<file path="src/rtl/tpg_pkg.sv">
`default_nettype none
// ============================================================================
// Module      : tpg_pkg
// Description : Shared encodings for the four-phase timing-pulse generator:
//               FSM state codes, T1..T4 one-hot constants, last phase index.
// Revision    : 1.0 - initial release
// ============================================================================
package tpg_pkg;

  // Controller state codes
  localparam logic [1:0] S_IDLE     = 2'd0;
  localparam logic [1:0] S_RUN      = 2'd1;
  localparam logic [1:0] S_STOPPING = 2'd2;
  localparam logic [1:0] S_STEP     = 2'd3;

  typedef enum logic [1:0] {
    ST_IDLE     = S_IDLE,
    ST_RUN      = S_RUN,
    ST_STOPPING = S_STOPPING,
    ST_STEP     = S_STEP
  } state_e;

  // One-hot phase outputs, bit0 = T1
  localparam logic [3:0] T1 = 4'b0001;
  localparam logic [3:0] T2 = 4'b0010;
  localparam logic [3:0] T3 = 4'b0100;
  localparam logic [3:0] T4 = 4'b1000;

  // Each T phase spans two ticks, so a full T1..T4 cycle ends at index 7
  localparam logic [2:0] PH_LAST = 3'd7;

  // Map the two upper phase-index bits onto the one-hot T output
  function automatic logic [3:0] phase_onehot(input logic [1:0] idx);
    logic [3:0] oh;
    case (idx)
      2'd0:    oh = T1;
      2'd1:    oh = T2;
      2'd2:    oh = T3;
      default: oh = T4;
    endcase
    return oh;
  endfunction

endpackage
`default_nettype wire

</file>
<file path="src/rtl/tpg_prescaler.sv">
`default_nettype none
// ============================================================================
// Module      : tpg_prescaler
// Description : Free-running divider producing a one-clock tick every
//               TICK_DIV clocks, with a synchronous clear back to count 0.
// Revision    : 1.0 - initial release
// ============================================================================
module tpg_prescaler #(
  parameter int TICK_DIV = 33554432
) (
  input  logic clk,
  input  logic i_clr,
  output logic o_tick
);

  localparam int          CW     = (TICK_DIV > 1) ? $clog2(TICK_DIV) : 1;
  localparam logic [CW-1:0] C_LAST = CW'(TICK_DIV - 1);

  logic [CW-1:0] r_cnt;

  // Count 0..TICK_DIV-1 and wrap; a clear restarts the tick period
  always_ff @(posedge clk) begin
    if (i_clr) begin
      r_cnt <= '0;
    end else if (r_cnt == C_LAST) begin
      r_cnt <= '0;
    end else begin
      r_cnt <= r_cnt + 1'b1;
    end
  end

  assign o_tick = (r_cnt == C_LAST);

endmodule
`default_nettype wire

</file>
<file path="src/rtl/tpg_sequencer_ctrl.sv">
`default_nettype none
// ============================================================================
// Module      : tpg_sequencer_ctrl
// Description : Sequencer for the CP + T1..T4 timing-pulse generator.
//               Handles free-run, graceful stop at end of T4 and single-step
//               from one-cycle command pulses; level clear acts as reset.
// Revision    : 1.0 - initial release
// ============================================================================
module tpg_sequencer_ctrl
  import tpg_pkg::*;
#(
  parameter int TICK_DIV = 33554432,
  parameter int CNT_W    = 8
) (
  input  logic             sys_clk_in,
  input  logic             sys_rst_n,
  input  logic             clr_n,
  input  logic             start_req,
  input  logic             stop_req,
  input  logic             step_req,
  output logic             tick,
  output logic             cp,
  output logic [3:0]       t,
  output logic             busy,
  output logic [CNT_W-1:0] cycle_cnt
);

  state_e           r_state;
  logic [2:0]       r_ph;
  logic             r_cp;
  logic [3:0]       r_t;
  logic             r_busy;
  logic [CNT_W-1:0] r_cnt;

  logic             w_tick;
  logic             w_clr;
  logic             w_launch;
  logic             w_presc_clr;
  logic             w_adv;
  logic             w_eoc;
  state_e           w_state_nxt;
  logic [2:0]       w_ph_nxt;

  // Clear (reset or clr_n) dominates every command
  assign w_clr       = !sys_rst_n || !clr_n;
  // Launching a run or step realigns the prescaler so T1 gets full length
  assign w_launch    = (r_state == ST_IDLE) && (start_req || step_req);
  assign w_presc_clr = w_clr || w_launch;
  // Phase index advances on tick only while a cycle is in progress
  assign w_adv       = w_tick && (r_state != ST_IDLE);
  assign w_eoc       = w_adv && (r_ph == PH_LAST);

  tpg_prescaler #(
    .TICK_DIV (TICK_DIV)
  ) u_prescaler (
    .clk    (sys_clk_in),
    .i_clr  (w_presc_clr),
    .o_tick (w_tick)
  );

  // Next state and phase index; commands are judged against the pre-tick state
  always_comb begin
    w_state_nxt = r_state;
    w_ph_nxt    = w_adv ? (r_ph + 3'd1) : r_ph;
    case (r_state)
      ST_IDLE: begin
        if (start_req) begin
          w_state_nxt = ST_RUN;
          w_ph_nxt    = 3'd0;
        end else if (step_req) begin
          w_state_nxt = ST_STEP;
          w_ph_nxt    = 3'd0;
        end
      end
      ST_RUN: begin
        if (stop_req) begin
          w_state_nxt = ST_STOPPING;
        end
      end
      ST_STOPPING, ST_STEP: begin
        if (start_req) begin
          w_state_nxt = ST_RUN;
        end else if (w_eoc) begin
          w_state_nxt = ST_IDLE;
        end
      end
      default: begin
        w_state_nxt = ST_IDLE;
        w_ph_nxt    = 3'd0;
      end
    endcase
  end

  // FSM state plus registered outputs, derived from the next state/phase
  always_ff @(posedge sys_clk_in) begin
    if (w_clr) begin
      r_state <= ST_IDLE;
      r_ph    <= 3'd0;
      r_cp    <= 1'b0;
      r_t     <= 4'b0000;
      r_busy  <= 1'b0;
      r_cnt   <= '0;
    end else begin
      r_state <= w_state_nxt;
      r_ph    <= w_ph_nxt;
      if (w_tick) begin
        r_cp <= ~r_cp;
      end
      if (w_eoc) begin
        r_cnt <= r_cnt + CNT_W'(1);
      end
      r_busy <= (w_state_nxt != ST_IDLE);
      r_t    <= (w_state_nxt != ST_IDLE) ? phase_onehot(w_ph_nxt[2:1]) : 4'b0000;
    end
  end

  assign tick      = w_tick;
  assign cp        = r_cp;
  assign t         = r_t;
  assign busy      = r_busy;
  assign cycle_cnt = r_cnt;

endmodule
`default_nettype wire

</file>
<file path="config.mk">
export PLATFORM = asap7
export DESIGN_NAME = tpg_sequencer_ctrl
export DESIGN_NICKNAME = d
export VERILOG_FILES = /design/src/rtl/tpg_pkg.sv /design/src/rtl/tpg_prescaler.sv /design/src/rtl/tpg_sequencer_ctrl.sv
export SDC_FILE = /design/constraint.sdc
export NUM_CORES = 1
export LEC_CHECK = 0
export CAP_MARGIN = 20
export CORE_MARGIN = 1.5
export CORE_UTILIZATION = 55
export CORNER = TC
export CTS_BUF_LIST = BUFx4_ASAP7_75t_R
export DETAILED_ROUTE_END_ITERATION = 8
export DONT_BUFFER_PORTS = 1
export PLACE_DENSITY = 0.79
export SLEW_MARGIN = 20
export SYNTH_ARGS = -nofsm -noshare
export SYNTH_HDL_FRONTEND = slang
export SYNTH_SLANG_ARGS = --single-unit
</file>
<file path="constraint.sdc">
# times in ps, capacitances in fF
create_clock -name sys_clk_in -period 444 [get_ports sys_clk_in]
set_clock_uncertainty 20 [all_clocks]
set_input_delay 44.4 -clock sys_clk_in [delete_from_list [all_inputs] [get_ports sys_clk_in]]
set_output_delay 44.4 -clock sys_clk_in [all_outputs]
set_load 10 [all_outputs]
</file>
<file path="asap7_excerpts/config.mk">
# Excerpt of asap7/config.mk
# The design's config.mk overrides what is set with ?=.
export DONT_USE_CELLS          = *x1p*_ASAP7* *xp*_ASAP7*
export DONT_USE_CELLS          += SDF* ICG*
export PLACE_DENSITY ?= 0.60
export MIN_ROUTING_LAYER       ?= M2
export MIN_CLK_ROUTING_LAYER   ?= M4
export MAX_ROUTING_LAYER       ?= M7
</file>
<file path="asap7_excerpts/tech.lef">
# Excerpt of asap7/lef/asap7_tech_1x_201209.lef
LAYER M1
  TYPE ROUTING ;
  DIRECTION VERTICAL ;
  PITCH 0.036 ;
  WIDTH 0.018 ;
END M1
LAYER M2
  TYPE ROUTING ;
  DIRECTION HORIZONTAL ;
  WIDTH 0.018 ;
  PITCH 0.045 0.036 ;
END M2
LAYER M3
  TYPE ROUTING ;
  DIRECTION VERTICAL ;
  PITCH 0.036 ;
  WIDTH 0.018 ;
END M3
LAYER M4
  TYPE ROUTING ;
  DIRECTION HORIZONTAL ;
  PITCH 0.048 ;
  WIDTH 0.024 ;
END M4
LAYER M5
  TYPE ROUTING ;
  DIRECTION VERTICAL ;
  PITCH 0.048 ;
  WIDTH 0.024 ;
END M5
LAYER M6
  TYPE ROUTING ;
  DIRECTION HORIZONTAL ;
  PITCH 0.064 ;
  WIDTH 0.032 ;
END M6
LAYER M7
  TYPE ROUTING ;
  DIRECTION VERTICAL ;
  PITCH 0.064 ;
  WIDTH 0.032 ;
  TYPE ROUTING ;
  DIRECTION VERTICAL ;
END M7
# Excerpt of asap7/lef/asap7sc7p5t_28_R_1x_220121a.lef
SITE asap7sc7p5t
  CLASS CORE ;
  SIZE 0.054 BY 0.270 ;
END asap7sc7p5t
</file>
<file path="asap7_excerpts/setRC.tcl">
# Excerpt of asap7/setRC.tcl
# Resistance in kohm and capacitance in fF, per um of wire. Final timing uses extracted values instead.
set_layer_rc -layer M2 -resistance 4.62311E-02 -capacitance 1.84542E-01
set_layer_rc -layer M3 -resistance 3.63251E-02 -capacitance 1.53955E-01
set_layer_rc -layer M4 -resistance 2.03083E-02 -capacitance 1.89434E-01
set_layer_rc -layer M5 -resistance 1.93005E-02 -capacitance 1.71593E-01
set_layer_rc -layer M6 -resistance 1.18619E-02 -capacitance 1.76146E-01
set_layer_rc -layer M7 -resistance 1.25311E-02 -capacitance 1.47030E-01
set_wire_rc -signal -resistance 3.23151E-02 -capacitance 1.73323E-01
set_wire_rc -clock -resistance 5.13971E-02 -capacitance 1.44549E-01
</file>
<file path="asap7_excerpts/cells.lib">
/* An excerpt, not the whole library; the values are those that the flow read. Cells: for some kinds
   of gate, the type with the most instances after synthesis (run 1). Some cells of the worst setup
   path after synthesis (run 1) are included. Delay tables are given for some arcs of that path, cut
   to the rows and columns near its slews and loads. All files have the units and conditions of the
   first. Everything else is left out. */
/* asap7/lib/NLDM/asap7sc7p5t_INVBUF_RVT_TT_nldm_220122.lib.gz */
library (asap7sc7p5t_INVBUF_RVT_TT_nldm_211120) {
  delay_model : table_lookup;
  capacitive_load_unit (1,ff);
  leakage_power_unit : "1pW";
  time_unit : "1ps";
  voltage_unit : "1V";
  nom_temperature : 25;
  nom_voltage : 0.7;
  operating_conditions (PVT_0P7V_25C) {
    process : 1;
    temperature : 25;
    voltage : 0.7;
  }
  lu_table_template (delay_template_7x7_x1) {
    variable_1 : input_net_transition;
    variable_2 : total_output_net_capacitance;
  }
  cell (BUFx3_ASAP7_75t_R) {
    area : 0.08748;
    pin (Y) {
      direction : output;
      function : "A";
      timing () {
        related_pin : "A";
        timing_sense : positive_unate;
        timing_type : combinational;
        cell_fall (delay_template_7x7_x1) {
          index_1 ("10, 20");
          index_2 ("1.44, 2.88, 5.76");
          values ( \
            "18.3329, 20.5664, 24.3236", \
            "22.0225, 24.2364, 27.9728" \
          );
        }
      }
    }
    pin (A) {
      direction : input;
      capacitance : 0.62959;
    }
  }
  cell (BUFx6f_ASAP7_75t_R) {
    area : 0.1458;
    pin (Y) {
      direction : output;
      function : "A";
      timing () {
        related_pin : "A";
        timing_sense : positive_unate;
        timing_type : combinational;
        cell_fall (delay_template_7x7_x1) {
          index_1 ("5, 10, 20, 40");
          index_2 ("2.88, 5.76, 11.52");
          values ( \
            "15.8558, 18.1043, 21.8641", \
            "17.6858, 19.9362, 23.7036", \
            "21.2604, 23.4789, 27.2467", \
            "27.2737, 29.6023, 33.501" \
          );
        }
      }
    }
    pin (A) {
      direction : input;
      capacitance : 1.20287;
    }
  }
  cell (INVx1_ASAP7_75t_R) {
    area : 0.04374;
    leakage_power () {
      value : 51.1588;
    }
    pin (Y) {
      direction : output;
      function : "!A";
      timing () {
        related_pin : "A";
        timing_sense : negative_unate;
        timing_type : combinational;
        cell_rise (delay_template_7x7_x1) {
          index_1 ("10, 20");
          index_2 ("5.76, 11.52");
          values ( \
            "28.738, 51.4415", \
            "32.4575, 55.0418" \
          );
        }
      }
    }
    pin (A) {
      direction : input;
      capacitance : 0.619928;
    }
  }
}
/* asap7/lib/NLDM/asap7sc7p5t_SEQ_RVT_TT_nldm_220123.lib */
library (asap7sc7p5t_SEQ_RVT_TT_nldm_220123) {
  lu_table_template (delay_template_7x7) {
    variable_1 : input_net_transition;
    variable_2 : total_output_net_capacitance;
  }
  cell (DFFHQNx1_ASAP7_75t_R) {
    area : 0.2916;
    leakage_power () {
      value : 229.737;
    }
    pin (QN) {
      direction : output;
      function : "IQN";
      timing () {
        related_pin : "CLK";
        timing_sense : non_unate;
        timing_type : rising_edge;
        cell_fall (delay_template_7x7) {
          index_1 ("5, 10");
          index_2 ("1.44, 2.88, 5.76, 11.52");
          values ( \
            "50.6291, 58.9449, 71.3712, 92.0028", \
            "52.3665, 60.6831, 73.1098, 93.7363" \
          );
        }
      }
    }
    pin (CLK) {
      direction : input;
      capacitance : 0.474736;
    }
    pin (D) {
      direction : input;
      capacitance : 0.558822;
    }
    ff (IQN,IQNN) {
      clocked_on : "CLK";
      next_state : "!D";
    }
  }
}
/* asap7/lib/NLDM/asap7sc7p5t_SIMPLE_RVT_TT_nldm_211120.lib.gz */
library (asap7sc7p5t_SIMPLE_RVT_TT_nldm_211120) {
  lu_table_template (delay_template_7x7_x1) {
    variable_1 : input_net_transition;
    variable_2 : total_output_net_capacitance;
  }
  cell (AND3x1_ASAP7_75t_R) {
    area : 0.08748;
    leakage_power () {
      value : 100.76;
    }
    pin (Y) {
      direction : output;
      function : "(A * B * C)";
    }
    pin (A) {
      direction : input;
      capacitance : 0.589755;
    }
    pin (B) {
      direction : input;
      capacitance : 0.553015;
    }
    pin (C) {
      direction : input;
      capacitance : 0.55229;
    }
  }
  cell (OR3x1_ASAP7_75t_R) {
    area : 0.08748;
    pin (Y) {
      direction : output;
      function : "(A) + (B) + (C)";
      timing () {
        related_pin : "B";
        timing_sense : positive_unate;
        timing_type : combinational;
        cell_fall (delay_template_7x7_x1) {
          index_1 ("20, 40");
          index_2 ("1.44, 2.88");
          values ( \
            "34.5532, 40.4876", \
            "39.0772, 45.0603" \
          );
        }
      }
      timing () {
        related_pin : "C";
        timing_sense : positive_unate;
        timing_type : combinational;
        cell_fall (delay_template_7x7_x1) {
          index_1 ("10, 20, 40, 80");
          index_2 ("0.72, 1.44");
          values ( \
            "29.074, 32.6708", \
            "31.1625, 34.7543", \
            "34.8504, 38.4776", \
            "40.131, 43.9123" \
          );
        }
      }
    }
    pin (A) {
      direction : input;
      capacitance : 0.591509;
    }
    pin (B) {
      direction : input;
      capacitance : 0.553062;
    }
    pin (C) {
      direction : input;
      capacitance : 0.553348;
    }
  }
  cell (OR4x1_ASAP7_75t_R) {
    area : 0.10206;
    pin (Y) {
      direction : output;
      function : "(A) + (B) + (C) + (D)";
      timing () {
        related_pin : "A";
        timing_sense : positive_unate;
        timing_type : combinational;
        cell_fall (delay_template_7x7_x1) {
          index_1 ("10, 20");
          index_2 ("2.88, 5.76, 11.52");
          values ( \
            "43.2247, 54.2586, 73.9771", \
            "45.5377, 56.5837, 76.3293" \
          );
        }
      }
    }
    pin (A) {
      direction : input;
      capacitance : 0.596175;
    }
    pin (B) {
      direction : input;
      capacitance : 0.551855;
    }
    pin (C) {
      direction : input;
      capacitance : 0.547777;
    }
    pin (D) {
      direction : input;
      capacitance : 0.567232;
    }
  }
}
</file>
# Word-level counts from Yosys, hierarchy flattened
# Cells that the tools add are included.
# op_classes
n_addsub	3
eq_ne	7
mux	11
bitwise_logic	2
reduce_logical	15
# op_table
cell	n
adder 25 x 1 -> 25 bit, second input constant	1
== test 25 bit, second input constant	1
2-to-1 mux 3 bit	4
case mux 4 bit (3 select lines)	1
2-to-1 mux 2 bit	5
adder 8 x 1 -> 8 bit, second input constant	1
== test 2 bit, second input constant	3
case mux 2 bit (3 select lines)	1
OR reduction 2 bit	3
== test 2 x 1 -> 1 bit, second input constant	2
zero test 2 bit	2
nonzero test 2 bit	2
adder 3 x 1 -> 3 bit, second input constant	1
== test 3 bit, second input constant	1
logical AND 1 bit	3
logical OR 1 bit	3
zero test 1 bit	2
inverter 1 bit	2
# word_totals
register_bits	44
input_bits	6
output_inout_bits	15
elab_cells	45

# Longest topological paths before layout
# Gate-level depths: netlist (run 1).
# logic_depth
word_depth	9
depth_mapped	9

# By module
# From an unflattened synthesis (run 1), not the netlist that was laid out.
# unflattened
cells_unflattened	213
area_unflattened_um2	29.058
# by_module_without_submodules
mod	instances	cells_per_inst	area_per_inst_um2	seq_area_each_um2
tpg_prescaler	1	119	16.636	7.290
tpg_sequencer_ctrl	1	94	12.422	5.540

# Worst setup path before layout (run 1)
# OpenSTA, ideal clock, no wires.
# synth_timing
kind	register to output
start	reg u_prescaler.r_cnt[0]
end	out tick
arrival_ps	325.8
t_required_ps	379.6
setup_slack_ps	53.8
stages_incl_launch_ff	8
path_buffers	2
cell_sequence	DFFHQNx1 -> OR5x1 -> BUFx3 -> OR4x1 -> OR3x1 -> OR3x1 -> BUFx6f -> INVx1
# synth_between
elab_chain_cells	1
# synth_rtl
item	line	rtl
start, declared	tpg_prescaler.sv:19	logic [CW-1:0] r_cnt;
start signal, assigned	tpg_prescaler.sv:28	r_cnt <= r_cnt + 1'b1;
== test 25 bit	tpg_prescaler.sv:32	assign o_tick = (r_cnt == C_LAST);
end, declared	tpg_sequencer_ctrl.sv:21	output logic tick,
# Every way passes these cells.

# Worst setup path after layout (run 1)
# layout_timing
start	reg u_prescaler.r_cnt[2]
end	out tick
# The elaborated chain is that of the path after synthesis.

# Cells and area after synthesis (run 1), for the excerpt's cell types
# synth_cells_by_type
lib_cell	n	area_um2
DFFHQNx1	44	12.830
AND3x1	25	2.187
INVx1	22	0.962
OR3x1	15	1.312
OR4x1	7	0.714
BUFx6f	2	0.292
BUFx3	2	0.175
other types (18)	95	9.987
all cells	212	28.460

# Cell delays on the worst setup path before layout (run 1)
# OpenSTA, ideal clock, no wires.
# synth_path_start
kind	register to output
launch_clock_arrival_ps	0.0
# synth_path_arcs
lib_cell	arc	edge_in_out	input_transition_ps	fanout	load_cap_fF	arc_delay_ps	out_arrival_ps
DFFHQNx1	CLK to QN	rise to fall	0.0	5	3.71	60.8	60.8
OR5x1	A to Y	fall to fall	40.2	1	0.63	44.6	105.4
BUFx3	A to Y	fall to fall	15.6	8	5.30	25.8	131.1
OR4x1	A to Y	fall to fall	16.5	6	3.69	47.8	178.9
OR3x1	B to Y	fall to fall	33.9	4	2.65	42.7	221.7
OR3x1	C to Y	fall to fall	24.9	1	1.20	34.5	256.1
BUFx6f	A to Y	fall to fall	15.6	10	7.41	23.0	279.2
INVx1	A to Y	fall to rise	13.2	1	10.00	46.6	325.8
# synth_capture
arrival_ps	325.8
t_required_ps	379.6
setup_slack_ps	53.8

==> results of run 1 <==
per-stage QoR:
step	utilization (%)	hold slack [ps]	power (uW)	instance area, um^2	setup slack (ps)
2_1_floorplan	-	34.7	135	28.5	53.8
3_3_place_gp	58.7	37.2	135	29.4	55.5
3_5_place_dp	58.7	37.0	135	29.4	48.2
4_1_cts	60.8	0.362	196	30.4	1.14
5_1_grt	61.5	1.37	199	30.8	7.69
6_report	61.5	0.819	194	30.8	17.1
placed cells by master, fill, tap and decap left out, types with 7 or more instances in the layout:
cell and n:
AND3x1 25, OAI21x1 9, BUFx3 7, NAND2x1 17
OR4x1 7, INVx1 22, OR3x1 14, BUFx4 7
AND2x2 8, OR2x2 11, AND3x2 9, DFFHQNx1 44
OA21x2 7
timing repair:
item	4_1_cts	5_1_grt
setup endpoints to repair	1	1
hold endpoints to repair	3	1
pin swaps	0	1
resized for setup	1	0
hold buffers	1	1
setup buffers	2	3
cell families (layout without fill, tap and decap cells):
logic type	after synthesis	count (layout)
AND/OR/NAND/NOR	103	103
XOR/XNOR	9	9
flip-flops	44	44
AO/OA/AOI/OAI	26	26
buffers and inverters	30	39
per-layer routing:
metal | track usage, % | wire length, um
M5 | 1.74 | 16
M4 | 2.52 | 24
M7 | 0 | 0
M6 | 0 | 0
M3 | 8.42 | 171
M2 | 10.9 | 173
cell type report:
type                    instances  area share [%]
clock inverters                 1           0.190
multi-input cells             138            45.3
flip-flops and latches         44            41.7
inverters                      22            3.13
repair buffers                  9            2.46
clock buffers                   7            2.32
well taps                      52            4.93
final timing paths:
kind | from | to | slack, ps | depth (start not counted)
min reg2reg | u_prescaler.r_cnt[24] | u_prescaler.r_cnt[24] | 37 | 1
max | u_prescaler.r_cnt[2] | tick | 17 | 6
min | start_req | r_state[0] | 0.8 | 3
max reg2reg | u_prescaler.r_cnt[2] | cp | 74 | 7
flip-flops by register name, indices dropped and copies added, names as in the netlist:
name,flops
r_ph,3
cp,1
busy,1
r_state,2
u_prescaler.r_cnt,25
t,4
cycle_cnt,8
critical path, cell delays in order (launching register included):
cell and delay [ps]:
DFFHQNx1 63, OR5x1 54, OR4x1 52, OR3x1 45
OR3x2 46, INVx1 13, BUFx3 30
power breakdown:
group	switching, uW	internal (uW)	total (uW)
sequential	0.813	118	119
clock	34.4	28.9	63.4
combinational	7.82	3.93	11.8
==> metrics, run 1 <==
Min Clock Period, post-route 427 ps; startpoint types register; synth-to-layout area growth 8.09%; post-synthesis simple-gate area fraction 33.8%; Final setup viols 0; # DRC 0; Initial Utilization 56.9%; period utilization 96.1%; Compound-Gate Fraction of Synth Area 9.99%; Die ar. 104 um^2; Synth Cell Area 28.5 um^2; Syn Inst Count 212; leak pwr 0.0281 uW; Die Y 10.2 um; Worst EP required 380 ps; GRT Overall Usage 4.80%; post-synthesis adder-cell area fraction 0%; Synthesized Nets 218; starting DRC count in detailed routing 18; RSZ-0062 raised after global routing false; Synth top area share 45.1%; pwr/cell area 6310 mW/mm^2; multi-input logic area 13.9 um^2; IO Port Bufs 0; Async SR Flop Fraction 0%; Avg Cell Area, Syn 0.134 um^2; synth cell count leaders DFFHQNx1, AND3x1, INVx1; Sink Count 44; Synth cell types 25; first-pass GRT wire length 640 um; CTS H-tree lvls 2; largest net degree at the start of global routing 16; share of cells above drive strength 1 30.3%; Final TNS setup 0 ps; CTS tree built; routed len/inst 1.41 um; Reg area 12.8 um^2; cts bufs inserted 5; final wirelength 385 um; 1st-pass router iterations 2; Die X 10.2 um; vias in the first global route 1514; vias after detailed routing 1690; Slew @ Worst Pin 108 ps; Antenna Nets Post-Route 0; DP HPWL 285 um; clock latency on the worst-skew pair 56 ps; Final Hold Vio Count 0; I/O pin cnt 21; ranking of synthesized cells by area DFFHQNx1, AND3x1, NAND2x1, OR3x1, OAI21x1; Synth warnings 1; fin. max-slew vios 0; Congestion Overflow GR 0; largest family of logic cells by synthesized area simple AND/OR/NAND/NOR gates; Final Net Count 226; crit end category output pin; Reg clk slew, reported paths 23 ps; number of vias per cell 6.19; Seq/Total Area, Yosys 45.1%; Worst EP arrival 362 ps; Core Rows 26; status finished, final reports clean; most instantiated library cell after synthesis DFFHQNx1; Yosys reg bits 44; Final Non-Filler Cells 273; type of the worst min-delay path primary input to register; slew margin rel. 66.2%; core area 50.0 um^2; Synth Flop Type DFFHQNx1; filler instances 276; xor-xnor portion of the synthesized cell area 5.07%; critical path class register to output pin; RD Place Congestion 0.515; Peak VDD IR 0.00149 V; cell taking the most area after synthesis DFFHQNx1; ANT cells 0; Fmax achieved 2340 MHz; CP max FO 6; max cap viols 0; DP Cell Count 258; Root Buffer BUFx4; Max clock buf depth 2
No activity file was read; power rests on OpenSTA's default activity.
==> run 2, diff against run 1 <==
- CORE_ASPECT_RATIO: unset -> 1.75
- CTS_CLUSTER_SIZE: unset -> 10
==> run 2 against run 1 <==
Compared with the run above:
- maximum frequency decreased by 0.54%
- critical path depth unchanged
- die area increased by 1.6%
- sequential power about the same
- non-clock buffer count increased by 1
- register-to-register slack got worse by 3 ps
- final area increased by 2.2%
- first-iteration DRC count increased by 110%
- via count increased by 3.4%
- clock power increased by 2%
- combinational power increased by 7%
- power increased by 1.1%
- critical endpoint unchanged
==> metrics, run 2 (synthesis gave the netlist of run 1 again) <==
CTS H-tree lvls 2 (unchanged); DP HPWL 322 um (+13%); Die Y 12.5 um (+23%); GRT Overall Usage 5.09% (+0.29 points); largest net degree at the start of global routing 16 (unchanged); most frequent cells in the layout DFFHQNx1, AND3x1, INVx1; Antenna Nets Post-Route 0 (unchanged); first-pass GRT wire length 700 um (+9.4%); Core Rows 34 (+31%); clock latency on the worst-skew pair 58 ps (+2 ps); starting DRC count in detailed routing 38 (+20); most common cell after layout, fill and taps aside DFFHQNx1; type of the worst min-delay path primary input to register; Congestion Overflow GR 0 (unchanged); synth-to-layout area growth 10.5%; fin. max-slew vios 0 (unchanged); slew margin rel. 66.3% (about the same); status finished, final reports clean; Worst EP arrival 365 ps (+2 ps); Worst EP required 380 ps (about the same); largest register by flop count u_prescaler.r_cnt; period utilization 96.7% (+0.52 points); Final setup viols 0 (unchanged); Root Buffer BUFx4; Die X 8.44 um (-17%); Post-CTS Hold Buffers 5 (+4); vias in the first global route 1751 (+16%); max FFs per register 25 (unchanged); Reg clk slew, reported paths 29 ps (+6 ps); IO Port Bufs 0 (unchanged); number of vias per cell 6.02 (-2.7%); max cap viols 0 (unchanged); RD Place Congestion 0.548 (+6.4%); Min Clock Period, post-route 429 ps (+2.31 ps); leak pwr 0.0277 uW (-1.7%); Slew @ Worst Pin 108 ps (-0.175 ps); Resized cells post-CTS 0 (-1); Max clock buf depth 2 (unchanged); critical path class register to output pin; CTS tree built; ANT cells 0 (unchanged); # DRC 0 (unchanged); pwr/cell area 6250 mW/mm^2 (-1.0%); Peak VDD IR 0.00440 V (+190%); R2R setup slack 71 ps (-3 ps); Die ar. 106 um^2 (+1.6%); 1st-pass router iterations 2 (unchanged); I/O pin cnt 21 (unchanged); post-CTS setup buffer count 0 (-2); Final Hold Vio Count 0 (unchanged); cts bufs inserted 5 (unchanged); core area 49.6 um^2 (-0.93%); share of cells above drive strength 1 30.2% (-0.14 points); CP max FO 6 (unchanged); crit end category output pin; Final TNS setup 0 ps (unchanged); startpoint types register; Initial Utilization 57.4% (+0.54 points); Sink Count 44 (unchanged); Final Net Count 227 (+0.44%); WHS 10.1 ps (+9.31 ps); vias after detailed routing 1747 (+3.4%); Fmax achieved 2330 MHz (-0.54%); RSZ-0062 raised after global routing false; routed len/inst 1.47 um (+4.4%); final wirelength 427 um (+11%)
[run 2: cell count changes in the layout (fill, tap and decap cells not counted)]
cell	delta
BUFx2	+5
BUFx4	-2
OR3x1	+1
BUFx3	-4
INVx4	+1
OR3x2	-1
CKINVDCx5p33	+1
[run 2: critical path, cell delays in order, from the launching register on]
cell	delay [ps]
DFFHQNx1	71
OR5x1	50
OR4x1	52
OR3x1	46
OR3x1	40
INVx1	14
BUFx3	31
[run 2: through the flow]
| step | utilization, % | cells | power (uW) | worst slack [ps] | area (um^2) |
|---|---|---|---|---|---|
| final | 63.4 | 290 | 196 | 14.8 | 31.4 |
| after detailed placement | 60.4 | 275 | 135 | 80.4 | 29.9 |
| after floorplan | - | 212 | 135 | 53.8 | 28.5 |
| after global placement | 60.4 | 275 | 135 | 83.0 | 29.9 |
| after global routing | 63.4 | 290 | 201 | 6.05 | 31.4 |
| after CTS | 63.1 | 288 | 197 | 14.7 | 31.3 |
[run 2: cell type report]
class	count	area [um^2]
Tap cell	68	1.98
Fill cell	266	18.1
Inverter	22	0.962
Timing Repair Buffer	10	0.773
Clock buffer	5	0.510
Multi-Input combinational cell	138	13.9
Sequential cell	44	12.8
Clock inverter	3	0.467
[run 2: worst paths after layout]
path | startpoint | cells after the start | end
max | u_prescaler.r_cnt[0] | 6 | tick
min | stop_req | 3 | r_state[0]
max reg2reg | u_prescaler.r_cnt[0] | 7 | u_prescaler.r_cnt[14]
min reg2reg | u_prescaler.r_cnt[24] | 1 | u_prescaler.r_cnt[24]
[run 2: report_power, final]
| group | internal [uW] | leakage [uW] | switching (uW) |
|---|---|---|---|
| Clock | 23.9 | 0.000892 | 40.8 |
| Sequential | 118 | 0.00965 | 0.964 |
| Combinational | 4.43 | 0.0171 | 8.12 |
| Total | 146 | 0.0277 | 49.9 |
[run 2: layer usage]
| layer | share of wire, % | vias up | GRT usage [%] | wire length (um) |
|---|---|---|---|---|
| M7 | 0 | - | 0 | 0 |
| M3 | 57 | 54 | 12.0 | 244 |
| M5 | 4.2 | 0 | 1.96 | 18 |
| M2 | 33 | 943 | 8.47 | 141 |
| M1 | - | 731 | - | - |
| M6 | 0 | 0 | 0 | 0 |
| M4 | 5.4 | 19 | 2.03 | 23 |
==> run 3, diff against run 2 <==
--- a/config.mk
+++ b/config.mk
@@ -12,4 +12,5 @@
 export CORNER = TC
 export CTS_BUF_LIST = BUFx4_ASAP7_75t_R
+export CTS_CLUSTER_DIAMETER = 40
 export CTS_CLUSTER_SIZE = 10
 export DETAILED_ROUTE_END_ITERATION = 8
==> constraint.sdc (replaced) <==
# times in ps, capacitances in fF
create_clock -name sys_clk_in -period 444 [get_ports sys_clk_in]
set_clock_uncertainty 20 [all_clocks]
set_input_delay 66.6 -clock sys_clk_in [delete_from_list [all_inputs] [get_ports sys_clk_in]]
set_output_delay 66.6 -clock sys_clk_in [all_outputs]
set_load 10 [all_outputs]
==> run 3 against run 2 <==
Compared with the run above:
- critical path depth unchanged
- global-route usage is essentially flat
- non-clock buffer count is 3 lower
- first-iteration DRC count shrank 11%
- maximum frequency is 0.49% lower
- combinational power fell by 7%
- die area unchanged
- hold slack improved by 12 ps
- register-to-register slack gained 5 ps
- sequential share of layout area rose by 0.65 points
- critical endpoint unchanged
==> metrics, run 3 (synthesis gave the netlist of run 1 again) <==
filler instances 271 (+1.9%); Final Net Count 224 (-1.3%); max FFs per register 25 (unchanged); Die X 8.44 um (unchanged); Min Clock Period, post-route 431 ps (+2.09 ps); Core Util, Final 62.4% (-1.0 points); RSZ-0062 raised after global routing false; first-pass GRT wire length 694 um (-0.86%); Die Y 12.5 um (unchanged); Crit path buffers/inverters 2 (unchanged); Final Hold Vio Count 0 (unchanged); cell mode on critical path OR3x1; GRT Overall Usage 5.10% (+0.013 points); ANT cells 0 (unchanged); Fmax achieved 2320 MHz (-0.49%); period utilization 97.1% (+0.47 points); vias in the first global route 1673 (-4.5%); synth-to-layout area growth 8.71%; Peak VDD IR 0.00319 V (-27%); cts bufs inserted 5 (unchanged); M4 wire len 30 um (+30%); Antenna Nets Post-Route 0 (unchanged); critical path class register to output pin; CP max FO 6 (unchanged); 1st-pass router iterations 2 (unchanged); leak pwr 0.0279 uW (+0.86%); Core Rows 34 (unchanged); core area 49.6 um^2 (unchanged); I/O pin cnt 21 (unchanged); starting DRC count in detailed routing 34 (-11%); Max clock buf depth 2 (unchanged); # DRC 0 (unchanged); Sink Count 44 (unchanged); CP top delay family simple AND/OR/NAND/NOR gates; crit end category output pin; Congestion Overflow GR 0 (unchanged); startpoint types register; status finished, final reports clean; Final setup viols 0 (unchanged); pwr/cell area 6070 mW/mm^2 (-2.9%); max cap viols 0 (unchanged); Critical Path Max Stage Delay 63 ps (-8 ps); CTS tree built; multi-input logic area 13.9 um^2 (unchanged); DP Cell Count 275 (unchanged); pre-CTS WS 72.7 ps (-7.68 ps); WL M3 241 um (-1.2%); Final Non-Filler Cells 285 (-1.7%); Die ar. 106 um^2 (unchanged); DP HPWL 323 um (+0.34%); number of vias per cell 6.03 (+0.12%); Clock Power Share 30.3% (-2.6 points); Setup WS post-layout 12.7 ps (-2.09 ps); Reg clk slew, reported paths 24 ps (-5 ps); CTS H-tree lvls 2 (unchanged); P_sw 44.0 uW (-12%); fin. max-slew vios 0 (unchanged); Post-CTS Hold Buffers 0 (-5); switching share of power 23.4% (-2.0 points); internal power 144 uW (-1.9%); largest register by flop count u_prescaler.r_cnt; IO Port Bufs 0 (unchanged); vias after detailed routing 1719 (-1.6%); wl on M2 135 um (-4.3%); largest net degree at the start of global routing 16 (unchanged); Worst EP required 357 ps (-22 ps); routed len/inst 1.50 um (+1.8%); combinational power share 6.3% (about the same); type of the worst min-delay path primary input to register; Root Buffer BUFx4; Worst EP arrival 345 ps (-20 ps); RD Place Congestion 0.556 (+1.3%); share of cells above drive strength 1 28.6% (-1.6 points); slowest CP cell DFFHQNx1; Final TNS setup 0 ps (unchanged); Max Used Layer M5; Slew @ Worst Pin 107 ps (-0.688 ps); final wirelength 427 um (unchanged); most frequent cells in the layout DFFHQNx1, AND3x1, INVx1; most common cell after layout, fill and taps aside DFFHQNx1; clock latency on the worst-skew pair 56 ps (-2 ps); crit path cell chain OR5x1 -> OR4x1 -> OR3x1 -> OR3x1 -> INVx1 -> BUFx6f; Initial Utilization 57.4% (unchanged); sequential power share 63.5% (+2.8 points); Reg area 12.8 um^2 (unchanged); slew margin rel. 66.5% (+0.22 points)
-- run 3: cell types whose count changed in the layout (fill, tap and decap cells not counted), sizes merged --
cell | previous run | this run
INV | 24 | 23
BUF | 15 | 12
CKINVDC | 1 | 0
-- run 3: area by class of cell --
class / count / share of cell area, %
Timing Repair Buffer: 7 / 2.17
Sequential cell: 44 / 41.5
Tap cell: 68 / 6.41
Clock buffer: 5 / 1.65
Clock inverter: 1 / 0.236
Multi-Input combinational cell: 138 / 45.0
Inverter: 22 / 3.11
-- run 3: timing repair --
item / CTS / global route
setup buffers: 0 / 4
resized for setup: 0 / 0
endpoints found under the setup margin: 0 / 1
-- run 3: stage by stage --
step           total power (uW)  hold slack (ps)  area [um^2]
6_report                    188             21.6         30.9
5_1_grt                     192             20.1         30.9
4_1_cts                     188             20.7         30.6
3_5_place_dp                135             38.1         30.0
3_3_place_gp                135             37.8         30.0
2_1_floorplan               135             34.7         28.5
-- run 3: path summary, 6_finish.rpt --
| kind | from | endpoint | slack [ps] | depth (start not counted) |
|---|---|---|---|---|
| worst max-delay path | u_prescaler.r_cnt[2] | tick | 13 | 6 |
| worst min-delay path | step_req | t[0] | 22 | 3 |
| worst max register to register | u_prescaler.r_cnt[8] | t[0] | 76 | 6 |
| worst min register to register | u_prescaler.r_cnt[24] | u_prescaler.r_cnt[24] | 38 | 1 |
-- run 3: per-layer routing --
layer,global-route usage (%),vias to the layer above
M1,-,723
M2,8.51,906
M5,2.12,0
M4,1.91,21
M7,0,-
M3,12.0,69
M6,0,0
-- run 3: power by group through the flow --
stage | Combinational, uW | Sequential, uW | Clock, uW
after floorplan | 11.3 | 124 | 0
after CTS | 11.1 | 119 | 57.5
final | 11.7 | 119 | 56.8
after detailed placement | 11.1 | 124 | 0
after global placement | 11.1 | 124 | 0
after global routing | 12.2 | 119 | 61.0
-- run 3: tightest hold or removal path, cell delays in order --
cell     delay (ps)
OAI21x1          20
NAND3x1          11
OA21x2           16
